$ cat src/rtl/bist_pkg.sv
//==============================================================================
// bist_pkg : shared types and constants for the logic-BIST session controller
// Rev 1.0
//==============================================================================
`default_nettype none

package bist_pkg;

   localparam int N_DEF     = 8;
   localparam int CNT_W_DEF = 16;
   localparam int LAT_MAX   = 15;

   typedef enum logic [2:0] {
      IDLE    = 3'd0,
      SEED    = 3'd1,
      RUN     = 3'd2,
      DRAIN   = 3'd3,
      COMPARE = 3'd4
   } bist_state_t;

endpackage

`default_nettype wire

$ cat src/rtl/bist_controller_if.sv
//==============================================================================
// bist_controller_if : session control, TPG/MISR drive and result signals
// Rev 1.0
//==============================================================================
`default_nettype none

interface bist_controller_if #(
   parameter int N     = bist_pkg::N_DEF,
   parameter int CNT_W = bist_pkg::CNT_W_DEF
);

   logic             start;
   logic             abort;
   logic [CNT_W-1:0] num_patterns;
   logic [N-1:0]     golden;
   logic [N-1:0]     misr_sig;
   logic             tpg_rst;
   logic             tpg_en;
   logic             misr_en;
   logic             test_mode;
   logic             busy;
   logic             done;
   logic             pass;
   logic [N-1:0]     fail_sig;

   modport master (
      output start, abort, num_patterns, golden, misr_sig,
      input  tpg_rst, tpg_en, misr_en, test_mode, busy, done, pass, fail_sig
   );

   modport slave (
      input  start, abort, num_patterns, golden, misr_sig,
      output tpg_rst, tpg_en, misr_en, test_mode, busy, done, pass, fail_sig
   );

endinterface

`default_nettype wire

$ cat src/rtl/en_delay.sv
//==============================================================================
// en_delay : LAT-stage enable shift register, cleared by rst or clr
// Rev 1.0
//==============================================================================
`default_nettype none

module en_delay #(
   parameter int LAT = 0
) (
   input  logic clk,
   input  logic rst,
   input  logic clr,
   input  logic en_in,
   output logic en_out
);

   generate
      if (LAT == 0) begin : g_bypass
         logic unused_ctl;
         assign unused_ctl = ^{clk, rst, clr};
         assign en_out     = en_in;
      end else begin : g_shift
         logic [LAT-1:0] stages;

         always_ff @(posedge clk) begin
            if (rst || clr) begin
               stages <= '0;
            end else begin
               stages[0] <= en_in;
               for (int i = 1; i < LAT; i++) begin
                  stages[i] <= stages[i-1];
               end
            end
         end

         assign en_out = stages[LAT-1];
      end
   endgenerate

endmodule

`default_nettype wire

$ cat src/rtl/bist_controller.sv
//==============================================================================
// bist_controller : sequences seed, pattern run, drain and signature compare
// Rev 1.0
//==============================================================================
`default_nettype none

import bist_pkg::*;

module bist_controller #(
   parameter int N     = N_DEF,
   parameter int CNT_W = CNT_W_DEF,
   parameter int LAT   = 0
) (
   input  logic              clk,
   input  logic              rst,
   bist_controller_if.slave  bus
);

   localparam int            DRAIN_W    = $clog2(LAT_MAX + 1);
   localparam logic [DRAIN_W-1:0] DRAIN_INIT = (LAT > 0) ? DRAIN_W'(LAT - 1) : '0;

   bist_state_t        state;
   bist_state_t        state_nxt;
   logic [CNT_W-1:0]   cnt;
   logic [DRAIN_W-1:0] drain_cnt;
   logic [N-1:0]       golden_q;
   logic [N-1:0]       fail_sig_q;
   logic               pass_q;
   logic               done_q;
   logic               abort_act;
   logic               tpg_en_int;

   assign abort_act = bus.abort && (state != IDLE);

   always_comb begin
      state_nxt = state;
      case (state)
         IDLE:    if (bus.start) state_nxt = SEED;
         SEED:    state_nxt = (cnt == '0) ? COMPARE : RUN;
         RUN: begin
            if (cnt == CNT_W'(1)) state_nxt = (LAT > 0) ? DRAIN : COMPARE;
         end
         DRAIN:   if (drain_cnt == '0) state_nxt = COMPARE;
         COMPARE: state_nxt = IDLE;
         default: state_nxt = IDLE;
      endcase
      // Abort overrides whatever transition the session would otherwise take.
      if (abort_act) state_nxt = IDLE;
   end

   always_ff @(posedge clk) begin
      if (rst) begin
         state      <= IDLE;
         cnt        <= '0;
         drain_cnt  <= '0;
         golden_q   <= '0;
         fail_sig_q <= '0;
         pass_q     <= 1'b0;
         done_q     <= 1'b0;
      end else begin
         state  <= state_nxt;
         done_q <= (state == COMPARE) && !abort_act;
         case (state)
            IDLE: begin
               if (bus.start) begin
                  cnt      <= bus.num_patterns;
                  golden_q <= bus.golden;
                  pass_q   <= 1'b0;
               end
            end
            RUN: begin
               cnt <= cnt - CNT_W'(1);
               if (cnt == CNT_W'(1)) drain_cnt <= DRAIN_INIT;
            end
            DRAIN: begin
               if (drain_cnt != '0) drain_cnt <= drain_cnt - DRAIN_W'(1);
            end
            COMPARE: begin
               if (!abort_act) begin
                  pass_q     <= (bus.misr_sig == golden_q);
                  fail_sig_q <= bus.misr_sig;
               end
            end
            default: ;
         endcase
      end
   end

   assign tpg_en_int = (state == RUN);

   en_delay #(
      .LAT (LAT)
   ) u_en_delay (
      .clk    (clk),
      .rst    (rst),
      .clr    (abort_act),
      .en_in  (tpg_en_int),
      .en_out (bus.misr_en)
   );

   assign bus.tpg_rst   = (state == SEED);
   assign bus.tpg_en    = tpg_en_int;
   assign bus.busy      = (state != IDLE);
   assign bus.test_mode = (state != IDLE);
   assign bus.done      = done_q;
   assign bus.pass      = pass_q;
   assign bus.fail_sig  = fail_sig_q;

endmodule

`default_nettype wire

$ cat src/flat_wrapper.sv
// flat-port wrapper written by rule: the top's interface ports become plain ports
module bist_controller_flat 
#(
   parameter int N     = N_DEF,
   parameter int CNT_W = CNT_W_DEF,
   parameter int LAT   = 0
)
  (clk, rst, bus_start, bus_abort, bus_num_patterns, bus_golden, bus_misr_sig, bus_tpg_rst, bus_tpg_en, bus_misr_en, bus_test_mode, bus_busy, bus_done, bus_pass, bus_fail_sig);
  bist_controller_if #(.N(N), .CNT_W(CNT_W)) bus_i ();
  input  logic clk;
  input  logic rst;
  input wire logic [$bits(bus_i.start)-1:0] bus_start;
  input wire logic [$bits(bus_i.abort)-1:0] bus_abort;
  input wire logic [$bits(bus_i.num_patterns)-1:0] bus_num_patterns;
  input wire logic [$bits(bus_i.golden)-1:0] bus_golden;
  input wire logic [$bits(bus_i.misr_sig)-1:0] bus_misr_sig;
  output wire logic [$bits(bus_i.tpg_rst)-1:0] bus_tpg_rst;
  output wire logic [$bits(bus_i.tpg_en)-1:0] bus_tpg_en;
  output wire logic [$bits(bus_i.misr_en)-1:0] bus_misr_en;
  output wire logic [$bits(bus_i.test_mode)-1:0] bus_test_mode;
  output wire logic [$bits(bus_i.busy)-1:0] bus_busy;
  output wire logic [$bits(bus_i.done)-1:0] bus_done;
  output wire logic [$bits(bus_i.pass)-1:0] bus_pass;
  output wire logic [$bits(bus_i.fail_sig)-1:0] bus_fail_sig;
  assign bus_i.start = bus_start;
  assign bus_i.abort = bus_abort;
  assign bus_i.num_patterns = bus_num_patterns;
  assign bus_i.golden = bus_golden;
  assign bus_i.misr_sig = bus_misr_sig;
  assign bus_tpg_rst = bus_i.tpg_rst;
  assign bus_tpg_en = bus_i.tpg_en;
  assign bus_misr_en = bus_i.misr_en;
  assign bus_test_mode = bus_i.test_mode;
  assign bus_busy = bus_i.busy;
  assign bus_done = bus_i.done;
  assign bus_pass = bus_i.pass;
  assign bus_fail_sig = bus_i.fail_sig;
  bist_controller #(.N(N), .CNT_W(CNT_W), .LAT(LAT)) u_core (.clk(clk), .rst(rst), .bus(bus_i));
endmodule
$ cat config.mk
export PLATFORM = ihp-sg13g2
export DESIGN_NAME = bist_controller_flat
export DESIGN_NICKNAME = d
export VERILOG_FILES = /design/src/rtl/bist_pkg.sv /design/src/rtl/bist_controller_if.sv /design/src/rtl/en_delay.sv /design/src/rtl/bist_controller.sv /design/src/flat_wrapper.sv
export SDC_FILE = /design/constraint.sdc
export NUM_CORES = 1
export LEC_CHECK = 0
export BUFFER_PORTS_ARGS = -buffer_cell sg13g2_buf_2
export CORE_ASPECT_RATIO = 0.9
export CORE_UTILIZATION = 56
export CTS_CLUSTER_SIZE = 4
export DETAILED_ROUTE_END_ITERATION = 10
export GPL_TIMING_DRIVEN = 0
export PLACE_DENSITY = 0.79
export SYNTH_ARGS = -nofsm -noshare
export SYNTH_HDL_FRONTEND = slang
export SYNTH_SLANG_ARGS = --single-unit
$ cat constraint.sdc
create_clock -name clk -period 1.45 [get_ports clk]
set_clock_uncertainty 0.1 [all_clocks]
set_input_delay 0.0725 -clock clk [delete_from_list [all_inputs] [get_ports clk]]
set_output_delay 0.0725 -clock clk [all_outputs]
set_load 0.05 [all_outputs]
==> flow_metrics.env, run 1 <==
export IMPL_syn_inst=272
export IMPL_dp_hpwl_um=7320
export IMPL_avgViaCountPerCell=5.77
export IMPL_worstPathMaxFanout=8
export IMPL_grt_pass1_vias=2428
export IMPL_synth_distinct_cells=37
export IMPL_die_h_um=117
export IMPL_routed_wl_metal4_um=671
export IMPL_clockBufferDepth=2
export IMPL_ys_seq_area_share_pct=47.6
export IMPL_drt_iter0_drc=225
export IMPL_htree_levels=3
export IMPL_drive_above_1_share_pct=21.5
export IMPL_ys_top_cells_by_count="43 x nand2_1, 41 x dfrbpq_1, 37 x a21oi_1, 23 x o21ai_1, 17 x nor2_1"
export IMPL_timing_fmax_ghz=0.716
export IMPL_slew_viol_final=0
export IMPL_p_int_w=0.00242
export IMPL_final_fill_count=287
export IMPL_grt_pass1_wl_um=15600
export IMPL_ys_seq_elements=41
export IMPL_yosys_warnings=1
export IMPL_min_period_ns=1.40
export IMPL_max_cap_violations=0
export IMPL_seq_area_mm2=0.00201
export IMPL_ant_nets=0
export IMPL_via_count=2498
export IMPL_wl_per_cell_um=24.3
export IMPL_floorplan_initialDensity_pct=58.3
export IMPL_synth_area_leaders="dfrbpq_1 48%, a21oi_1 8.0%, nand2_1 7.4%"
export IMPL_die_area_mm2=0.0148
export IMPL_cp_arrival_ns=1.38
export IMPL_crit_top_cell="buf_2"
export IMPL_insertedDiodeCount=0
export IMPL_track_usage_pct=9.48
export IMPL_pin_count=51
export IMPL_hold_path_class="primary input to flop"
export IMPL_maxSlewHeadroom_pct=89.1
export IMPL_cp_start_kind="flop"
export IMPL_multi_input_area_mm2=0.00198
export IMPL_cts_buffers=9
export IMPL_seqPwrFrac_pct=53.1
export IMPL_fin_setup_tns_ns=0
export IMPL_fin_crit_sh_pct=96.3
export IMPL_synth_most_common_cell="nand2_1"
export IMPL_nets=464
export IMPL_slowest_delay_ns=0.17
export IMPL_cts_tree="built"
export IMPL_drv_fanout=0
export IMPL_p_sw_w=0.000970
export IMPL_status="completed"
export IMPL_crit_chain="buf_2 -> buf_4 -> nor2_2 -> nor2b_1 -> buf_2 -> buf_8 -> buf_2 -> buf_2 -> o21ai_1 -> a221oi_1"
export IMPL_synthToLayoutAreaGrowth_pct=40.8
export IMPL_drc=0
export IMPL_wl_metal3_um=4180
export IMPL_grt_max_degree=9
export IMPL_end_kind="flop"
export IMPL_grt_overflow=0
export IMPL_cp_slowest_cell="dfrbpq_1"
export IMPL_leakage_nw=126
export IMPL_max_vdd_ir_drop_uv=5030
export IMPL_clock_root_buffer="buf_4"
export IMPL_row_count=21
export IMPL_firstDrtPassIters=4
export IMPL_synth_top_cell_area_share_pct=47.6
export IMPL_p_per_area_mw_per_mm2=571
export IMPL_min_from="bus_num_patterns[10]"
export IMPL_clkTransAtPathRegs_ns=0.04
export IMPL_port_buffers=49
export IMPL_pwr_share_comb_pct=31.8
export IMPL_syn_cell_area_mm2=0.00422
export IMPL_cts_sinks=41
export IMPL_r2r_start="u_core.state[2]$_SDFFE_PP0P_"
export IMPL_netSwitchingFraction_pct=28.6
export IMPL_nWellTaps=0
export IMPL_final_hold_viol_count=0
export IMPL_coreArea_mm2=0.00724
export IMPL_setup_viol=0
export IMPL_path_class="flop to flop"
export IMPL_metal2Wirelength_um=5600
export IMPL_startpoint="u_core.state[2]$_SDFFE_PP0P_"
export IMPL_antenna_found_initial=0
export IMPL_gp_congestion=0.485
export IMPL_clk_latency_ns=0.23
export IMPL_timing_hold_ws_ns=0.0341
export IMPL_worst_pin_slew_ns=0.273
export IMPL_die_w_um=126
export IMPL_ys_flop_type="dfrbpq_1"
export IMPL_clkPwrFrac_pct=15.2
export IMPL_wl_um=10500
export IMPL_cp_required_ns=1.43
export IMPL_syn_avg_cell_area_um2=15.5
export IMPL_yosys_area_top_type="dfrbpq_1"
path summary, 6_finish.rpt:
path | endpoint | slack, ns | cells past startpoint
worst max-delay path | u_core.cnt[4]$_SDFFE_PP0P_ | 0.05 | 10
worst min-delay path | u_core.cnt[10]$_SDFFE_PP0P_ | 0.03 | 4
worst max register to register | u_core.cnt[4]$_SDFFE_PP0P_ | 0.05 | 10
worst min register to register | u_core.drain_cnt[3]$_SDFFE_PP0P_ | 0.19 | 2
area by class of cell:
type                            instances  share of cell area [%]
Buffer                                 16                    2.96
Multi-Input combinational cell        202                    33.4
Inverter                               11                    1.10
Clock buffer                            9                    2.20
Tie cell                               41                    5.01
Sequential cell                        41                    33.8
Timing Repair Buffer                  106                    20.9
Clock inverter                          7                   0.642
worst max-delay path, delay by kind of cell (launching register included):
family / cells / cell delay (ns)
compound gates: 2 / 0.19
flops: 1 / 0.17
simple gates: 2 / 0.23
buf+inv: 6 / 0.57
sequential cells by signal, summed over array words and instances, names as in the netlist:
name,flops
u_core.state,3
u_core.golden_q,8
u_core.bus.done,1
u_core.drain_cnt,4
u_core.bus.fail_sig,8
u_core.cnt,16
u_core.bus.pass,1
power by group through the flow:
| stage | Combinational [W] | Sequential, W | Clock (W) |
|---|---|---|---|
| after detailed placement | 0.000860 | 0.00181 | 0 |
| after global routing | 0.00115 | 0.00181 | 0.000560 |
| final | 0.00108 | 0.00180 | 0.000514 |
| after floorplan | 0.000609 | 0.00179 | 0 |
| after CTS | 0.000980 | 0.00179 | 0.000512 |
| after global placement | 0.000801 | 0.00181 | 0 |
layout by cell type (no fill, tap or decap), drive strengths merged, types with 4 or more instances in the layout:
cell type	instances
dlygate4sd3	29
nor4	8
or2	4
nor3	12
a221oi	4
nand2	44
o21ai	23
buf	102
inv	18
dfrbpq	41
tiehi	41
nand3	9
mux2	4
a21oi	38
or4	4
xor2	9
a22oi	5
nor2	18
metrics by stage:
stage	std cells	worst slack [ns]	util, %	power, W	area [um^2]
2_1_floorplan	312	0.173	-	0.00240	4510
3_5_place_dp	376	-0.423	69.9	0.00267	5060
6_report	433	0.0533	82.0	0.00339	5940
5_1_grt	433	-0.0228	82.0	0.00352	5940
3_3_place_gp	361	0.0960	68.4	0.00261	4950
4_1_cts	424	0.00119	80.4	0.00328	5820
timing repair:
action,CTS,global route
resized for setup,21,10
hold buffers,29,0
endpoints found under the hold margin,28,0
pin swaps,2,7
setup endpoints to repair,29,27
setup buffers,3,10
cell families after synthesis:
group,count (synthesis),share of synthesized area [%]
xor gates and xnor gates,9,3.10
AOI/OAI and AO/OA,73,16.8
DFF,41,47.6
and+or+nand+nor,116,24.9
muxes,4,1.72
other,1,0.172
buffers and inverters,28,5.68
per-layer routing:
layer	vias to the layer above	part of all wire [%]	track usage [%]
Metal2	1113	53	24.8
Metal5	-	0.67	0
Metal4	4	6.4	0
Metal3	122	40	14.3
Metal1	1259	-	-
Note: power is estimated with default switching activity, not from simulation.
==> inputs of run 2 (changes only) <==
Clock period 1.45 ns to 1.6 ns, I/O delays scaled along.
==> run 2 against run 1 <==
Compared with the run above: via count fell by 2.4%; routed wire length is 5.9% lower; register-to-register slack better by 0.07 ns; highest routed layer unchanged; sequential share of layout area rose by 0.86 points; critical endpoint is now bus_misr_en.
==> flow_metrics.env, run 2 (synthesized netlist as in run 1, its figures left out) <==
export IMPL_r2r_start="u_core.state[2]$_SDFFE_PP0P_"
export IMPL_rsz0062_at_grt="false"
export IMPL_insertedDiodeCount=0
export IMPL_max_cap_violations=0
export IMPL_totalPowerFinal_w=0.00297
export IMPL_track_usage_pct=9.50
export IMPL_wl_per_cell_um=23.3
export IMPL_wl_um=9910
export IMPL_nWellTaps=0
export IMPL_final_fill_count=311
export IMPL_leakage_nw=129
export IMPL_cp_required_ns=1.42
export IMPL_worstPathMaxFanout=8
export IMPL_layout_common_cells="59 x buf_2, 42 x nand2_1, 41 x dfrbpq_1, 41 x tiehi, 37 x a21oi_1"
export IMPL_rrSetupSlack_ns=0.12
export IMPL_min_period_ns=1.49
export IMPL_grt_pass1_vias=2423
export IMPL_fin_setup_tns_ns=0
export IMPL_hold_path_endpoint="u_core.cnt[10]$_SDFFE_PP0P_"
export IMPL_timing_hold_ws_ns=0.0436
export IMPL_firstDrtPassIters=4
export IMPL_synthToLayoutAreaGrowth_pct=37.3
export IMPL_htree_levels=3
export IMPL_rr_endpoint="u_core.cnt[3]$_SDFFE_PP0P_"
export IMPL_cp_top_family="buffers and inverters"
export IMPL_hold_path_class="primary input to flop"
export IMPL_crit_chain="buf_2 -> buf_4 -> nor2_2 -> nand2_2 -> buf_4 -> inv_4 -> buf_4 -> buf_4 -> buf_4 -> buf_8"
export IMPL_die_h_um=117
export IMPL_wl_metal3_um=4060
export IMPL_finalInstanceArea_mm2=0.00579
export IMPL_antenna_found_initial=0
export IMPL_critical_path_buf_inv_count=8
export IMPL_port_buffers=49
export IMPL_row_count=21
export IMPL_worstRegToRegCells=12
export IMPL_cp_start_kind="flop"
export IMPL_fin_crit_sh_pct=93.3
export IMPL_largest_reg_flops=16
export IMPL_drc=0
export IMPL_cts_buffers=9
export IMPL_status="completed"
export IMPL_p_per_area_mw_per_mm2=514
export IMPL_nets=456
export IMPL_end_kind="output pin"
export IMPL_routed_wl_metal4_um=591
export IMPL_hold_depth=4
export IMPL_cts_tree="built"
export IMPL_clock_root_buffer="buf_4"
export IMPL_metal2Wirelength_um=5210
export IMPL_via_count=2439
export IMPL_max_vdd_ir_drop_uv=4320
export IMPL_crit_top_cell="buf_4"
export IMPL_place_area_mm2=0.00506
export IMPL_seq_area_mm2=0.00201
export IMPL_grt_max_degree=9
export IMPL_clockBufferDepth=2
export IMPL_gp_congestion=0.485
export IMPL_ant_nets=0
export IMPL_pin_count=51
export IMPL_clkTransAtPathRegs_ns=0.04
export IMPL_largest_register="u_core.cnt"
export IMPL_die_w_um=126
export IMPL_slew_viol_final=0
export IMPL_dp_hpwl_um=7320
export IMPL_timing_fmax_ghz=0.670
export IMPL_drv_fanout=0
export IMPL_final_hold_viol_count=0
export IMPL_cp_arrival_ns=1.31
export IMPL_min_from="bus_num_patterns[10]"
export IMPL_drive_above_1_share_pct=20.7
export IMPL_die_area_mm2=0.0148
export IMPL_cts_sinks=41
export IMPL_fin_util_pct=80.0
export IMPL_avgViaCountPerCell=5.74
export IMPL_multi_input_area_mm2=0.00197
export IMPL_slowest_delay_ns=0.17
export IMPL_cp_slowest_cell="dfrbpq_1"
export IMPL_grt_overflow=0
export IMPL_coreArea_mm2=0.00724
export IMPL_setup_viol=0
export IMPL_floorplan_initialDensity_pct=58.3
export IMPL_layout_commonest_cell="buf_2"
export IMPL_grt_pass1_wl_um=15600
export IMPL_drt_iter0_drc=166
export IMPL_clk_latency_ns=0.23
export IMPL_worst_pin_slew_ns=0.271
export IMPL_maxSlewHeadroom_pct=89.2
export IMPL_path_class="flop to output pin"
==> run 2: cell types whose count changed in the layout (fill, tap and decap cells not counted) <==
cell / previous run / this run
nor4_2: 3 / 2
buf_2: 60 / 59
buf_8: 8 / 2
buf_1: 21 / 17
buf_4: 13 / 16
nor4_1: 5 / 6
==> run 2: worst min-delay path, stage by stage <==
cell and delay [ns]:
buf_2 0.06, nand2_1 0.03, a21o_1 0.11, a21oi_2 0.05
==> run 2: power by group <==
| group | internal, W | total [W] | switching (W) |
|---|---|---|---|
| clock network | 0.000220 | 0.000457 | 0.000237 |
| logic | 0.000369 | 0.000891 | 0.000522 |
| registers | 0.00155 | 0.00163 | 0.0000786 |
==> run 2: repair_timing <==
action                                 4_1_cts  5_1_grt
setup endpoints to repair                   21       15
pin swaps                                    1        2
setup buffers                                2        2
endpoints found under the hold margin       28        0
resized for setup                           10        6
hold buffers                                29        0
==> run 2: layout make-up <==
cell class	count	area share, %
Inverter	11	1.13
Clock inverter	7	0.658
Buffer	17	3.01
Timing Repair Buffer	97	19.1
Tie cell	41	5.14
Clock buffer	9	2.26
Sequential cell	41	34.7
Multi-Input combinational cell	202	34.0
==> run 2: layer usage <==
metal / vias up / share of wire (%) / global-route usage, %
Metal1: 1241 / - / -
Metal2: 1094 / 53 / 24.6
Metal3: 100 / 41 / 14.3
Metal4: 4 / 6.0 / 0.221
Metal5: - / 0.45 / 0
==> run 2: worst max-delay path by stage <==
stage | start | to | slack, ns | depth (start not counted)
finish | u_core.state[2]$_SDFFE_PP0P_ | bus_misr_en | 0.11 | 10
floorplan | u_core.state[1]$_SDFFE_PP0P_ | u_core.cnt[15]$_SDFFE_PP0P_ | 0.32 | 6
global placement | u_core.cnt[3]$_SDFFE_PP0P_ | u_core.cnt[14]$_SDFFE_PP0P_ | 0.25 | 6
global route | u_core.state[2]$_SDFFE_PP0P_ | bus_misr_en | 0.009 | 10
detailed placement | u_core.state[2]$_SDFFE_PP0P_ | u_core.cnt[3]$_SDFFE_PP0P_ | -0.27 | 12
CTS | u_core.state[2]$_SDFFE_PP0P_ | bus_misr_en | 0.0008 | 10
==> run 2: metrics by stage <==
step                setup slack [ns]  std cells
finish                         0.107        425
global route                 0.00902        425
CTS                         0.000792        423
detailed placement            -0.273        376
global placement               0.246        361
floorplan                      0.323        312
==> inputs of run 3 (changes only) <==
Settings changed: CORE_ASPECT_RATIO 0.9 to unset.
Clock period 1.6 ns to 1.5 ns, I/O delays scaled along.
==> run 3 against run 2 <==
Compared with the run above: count of clock-buffer cells in the layout stayed put; critical path depth is 2 lower; register-to-register slack worse by 0.04 ns; global-route usage is 0.17 points higher; critical path type is now flop to flop; critical endpoint is now u_core.golden_q[7]$_SDFFE_PP0P_; largest power group unchanged.
==> flow_metrics.env, run 3 (synthesized netlist as in run 1, its figures left out) <==
export IMPL_grt_pass1_wl_um=15500
export IMPL_setup_viol=0
export IMPL_end_kind="flop"
export IMPL_cts_sinks=41
export IMPL_avgViaCountPerCell=5.72
export IMPL_hold_path_class="primary input to flop"
export IMPL_coreArea_mm2=0.00719
export IMPL_clockBufferDepth=2
export IMPL_pin_count=51
export IMPL_cp_arrival_ns=1.41
export IMPL_die_area_mm2=0.0148
export IMPL_ant_nets=0
export IMPL_clkTransAtPathRegs_ns=0.05
export IMPL_row_count=22
export IMPL_nWellTaps=0
export IMPL_synthToLayoutAreaGrowth_pct=39.2
export IMPL_critical_path_buf_inv_count=4
export IMPL_timing_fmax_ghz=0.706
export IMPL_htree_levels=3
export IMPL_wl_um=10100
export IMPL_max_cap_violations=0
export IMPL_port_buffers=49
export IMPL_drc=0
export IMPL_max_vdd_ir_drop_uv=3490
export IMPL_gp_congestion=0.494
export IMPL_status="completed"
export IMPL_stdcell_count=426
export IMPL_cp_required_ns=1.50
export IMPL_slowest_delay_ns=0.20
export IMPL_crit_top_cell="buf_2"
export IMPL_drv_fanout=0
export IMPL_antenna_found_initial=0
export IMPL_layout_commonest_cell="buf_2"
export IMPL_fin_util_pct=81.7
export IMPL_wl_per_cell_um=23.7
export IMPL_insertedDiodeCount=0
export IMPL_min_period_ns=1.42
export IMPL_dp_hpwl_um=7000
export IMPL_grt_max_degree=9
export IMPL_firstDrtPassIters=4
export IMPL_worst_pin_slew_ns=0.268
export IMPL_fin_crit_sh_pct=94.4
export IMPL_final_hold_viol_count=0
export IMPL_via_count=2435
export IMPL_place_inst=376
export IMPL_cp_slowest_cell="dfrbpq_1"
export IMPL_path_class="flop to flop"
export IMPL_cts_tree="built"
export IMPL_cp_top_family="buffers and inverters"
export IMPL_clk_latency_ns=0.23
export IMPL_drive_above_1_share_pct=20.9
export IMPL_rsz0062_at_grt="false"
export IMPL_layout_common_cells="57 x buf_2, 42 x nand2_1, 41 x dfrbpq_1, 41 x tiehi, 37 x a21oi_1"
export IMPL_drt_iter0_drc=149
export IMPL_nets=457
export IMPL_clock_root_buffer="buf_4"
export IMPL_largest_reg_flops=16
export IMPL_cts_buffers=9
export IMPL_largest_register="u_core.cnt"
export IMPL_grt_pass1_vias=2410
export IMPL_track_usage_pct=9.68
export IMPL_die_w_um=122
export IMPL_slew_viol_final=0
export IMPL_maxSlewHeadroom_pct=89.3
export IMPL_cp_start_kind="flop"
export IMPL_worstPathMaxFanout=8
export IMPL_floorplan_initialDensity_pct=58.7
export IMPL_crit_chain="buf_2 -> buf_2 -> or3_1 -> nor2_2 -> buf_2 -> buf_2 -> nand2_1 -> a21oi_1"
export IMPL_die_h_um=122
export IMPL_grt_overflow=0
export IMPL_p_per_area_mw_per_mm2=550
export IMPL_leakage_nw=129
run 3: cell types whose count changed in the layout (fill, tap and decap cells not counted):
cell           delta
buf_8             +5
buf_2             -2
buf_4             -2
buf_1             -1
dlygate4sd3_1     +1
run 3: power by group:
part           internal (W)  switching (W)  total [W]
logic              0.000435       0.000553   0.000988
clock network      0.000235       0.000276   0.000511
registers           0.00165      0.0000837    0.00173
total               0.00232       0.000913    0.00323
run 3: worst reg2reg max path: cells and delay by family (launching register included):
family / cells / stage delay [ns]
AOI/OAI and AO/OA: 1 / 0.09
buffers and inverters: 4 / 0.48
DFF: 1 / 0.20
and+or+nand+nor: 3 / 0.41
run 3: final cells by class:
class,count,area (um^2)
repair buffers,98,1180
multi-input cells,202,1970
tie cells,41,298
plain buffers,17,183
fillers,281,1310
flip-flops and latches,41,2010
inverters,11,65.3
clock buffers,9,131
clock inverters,7,38.1
run 3: what timing repair did:
item | CTS | global route
setup endpoints to repair | 29 | 24
pin swaps | 2 | 1
hold buffers | 30 | 0
resized for setup | 14 | 11
hold endpoints to repair | 30 | 0
setup buffers | 3 | 1
run 3: metrics by stage:
step	area (um^2)	TNS [ns]	total power [W]	worst slack, ns	hold slack, ns
2_1_floorplan	4510	0	0.00232	0.223	0.0808
3_3_place_gp	4950	0	0.00252	0.147	0.128
3_5_place_dp	5060	-4.65	0.00257	-0.379	0.128
4_1_cts	5800	0	0.00316	0.0165	0.0287
5_1_grt	5870	0	0.00338	0.0106	0.0232
6_report	5870	0	0.00323	0.0835	0.0357
run 3: per-layer routing:
metal	global-route usage, %	wire [um]
Metal5	0	0
Metal4	0.289	607
Metal3	14.0	4120
Metal2	25.8	5380
run 3: worst paths after layout:
| path | slack (ns) | start | to | cells after the start |
|---|---|---|---|---|
| hold / removal | 0.04 | bus_num_patterns[10] | u_core.cnt[10]$_SDFFE_PP0P_ | 4 |
| hold reg to reg | 0.20 | u_core.drain_cnt[3]$_SDFFE_PP0P_ | u_core.drain_cnt[3]$_SDFFE_PP0P_ | 2 |
| setup / recovery | 0.08 | u_core.state[1]$_SDFFE_PP0P_ | u_core.golden_q[7]$_SDFFE_PP0P_ | 8 |
| setup reg to reg | 0.08 | u_core.state[1]$_SDFFE_PP0P_ | u_core.golden_q[7]$_SDFFE_PP0P_ | 8 |
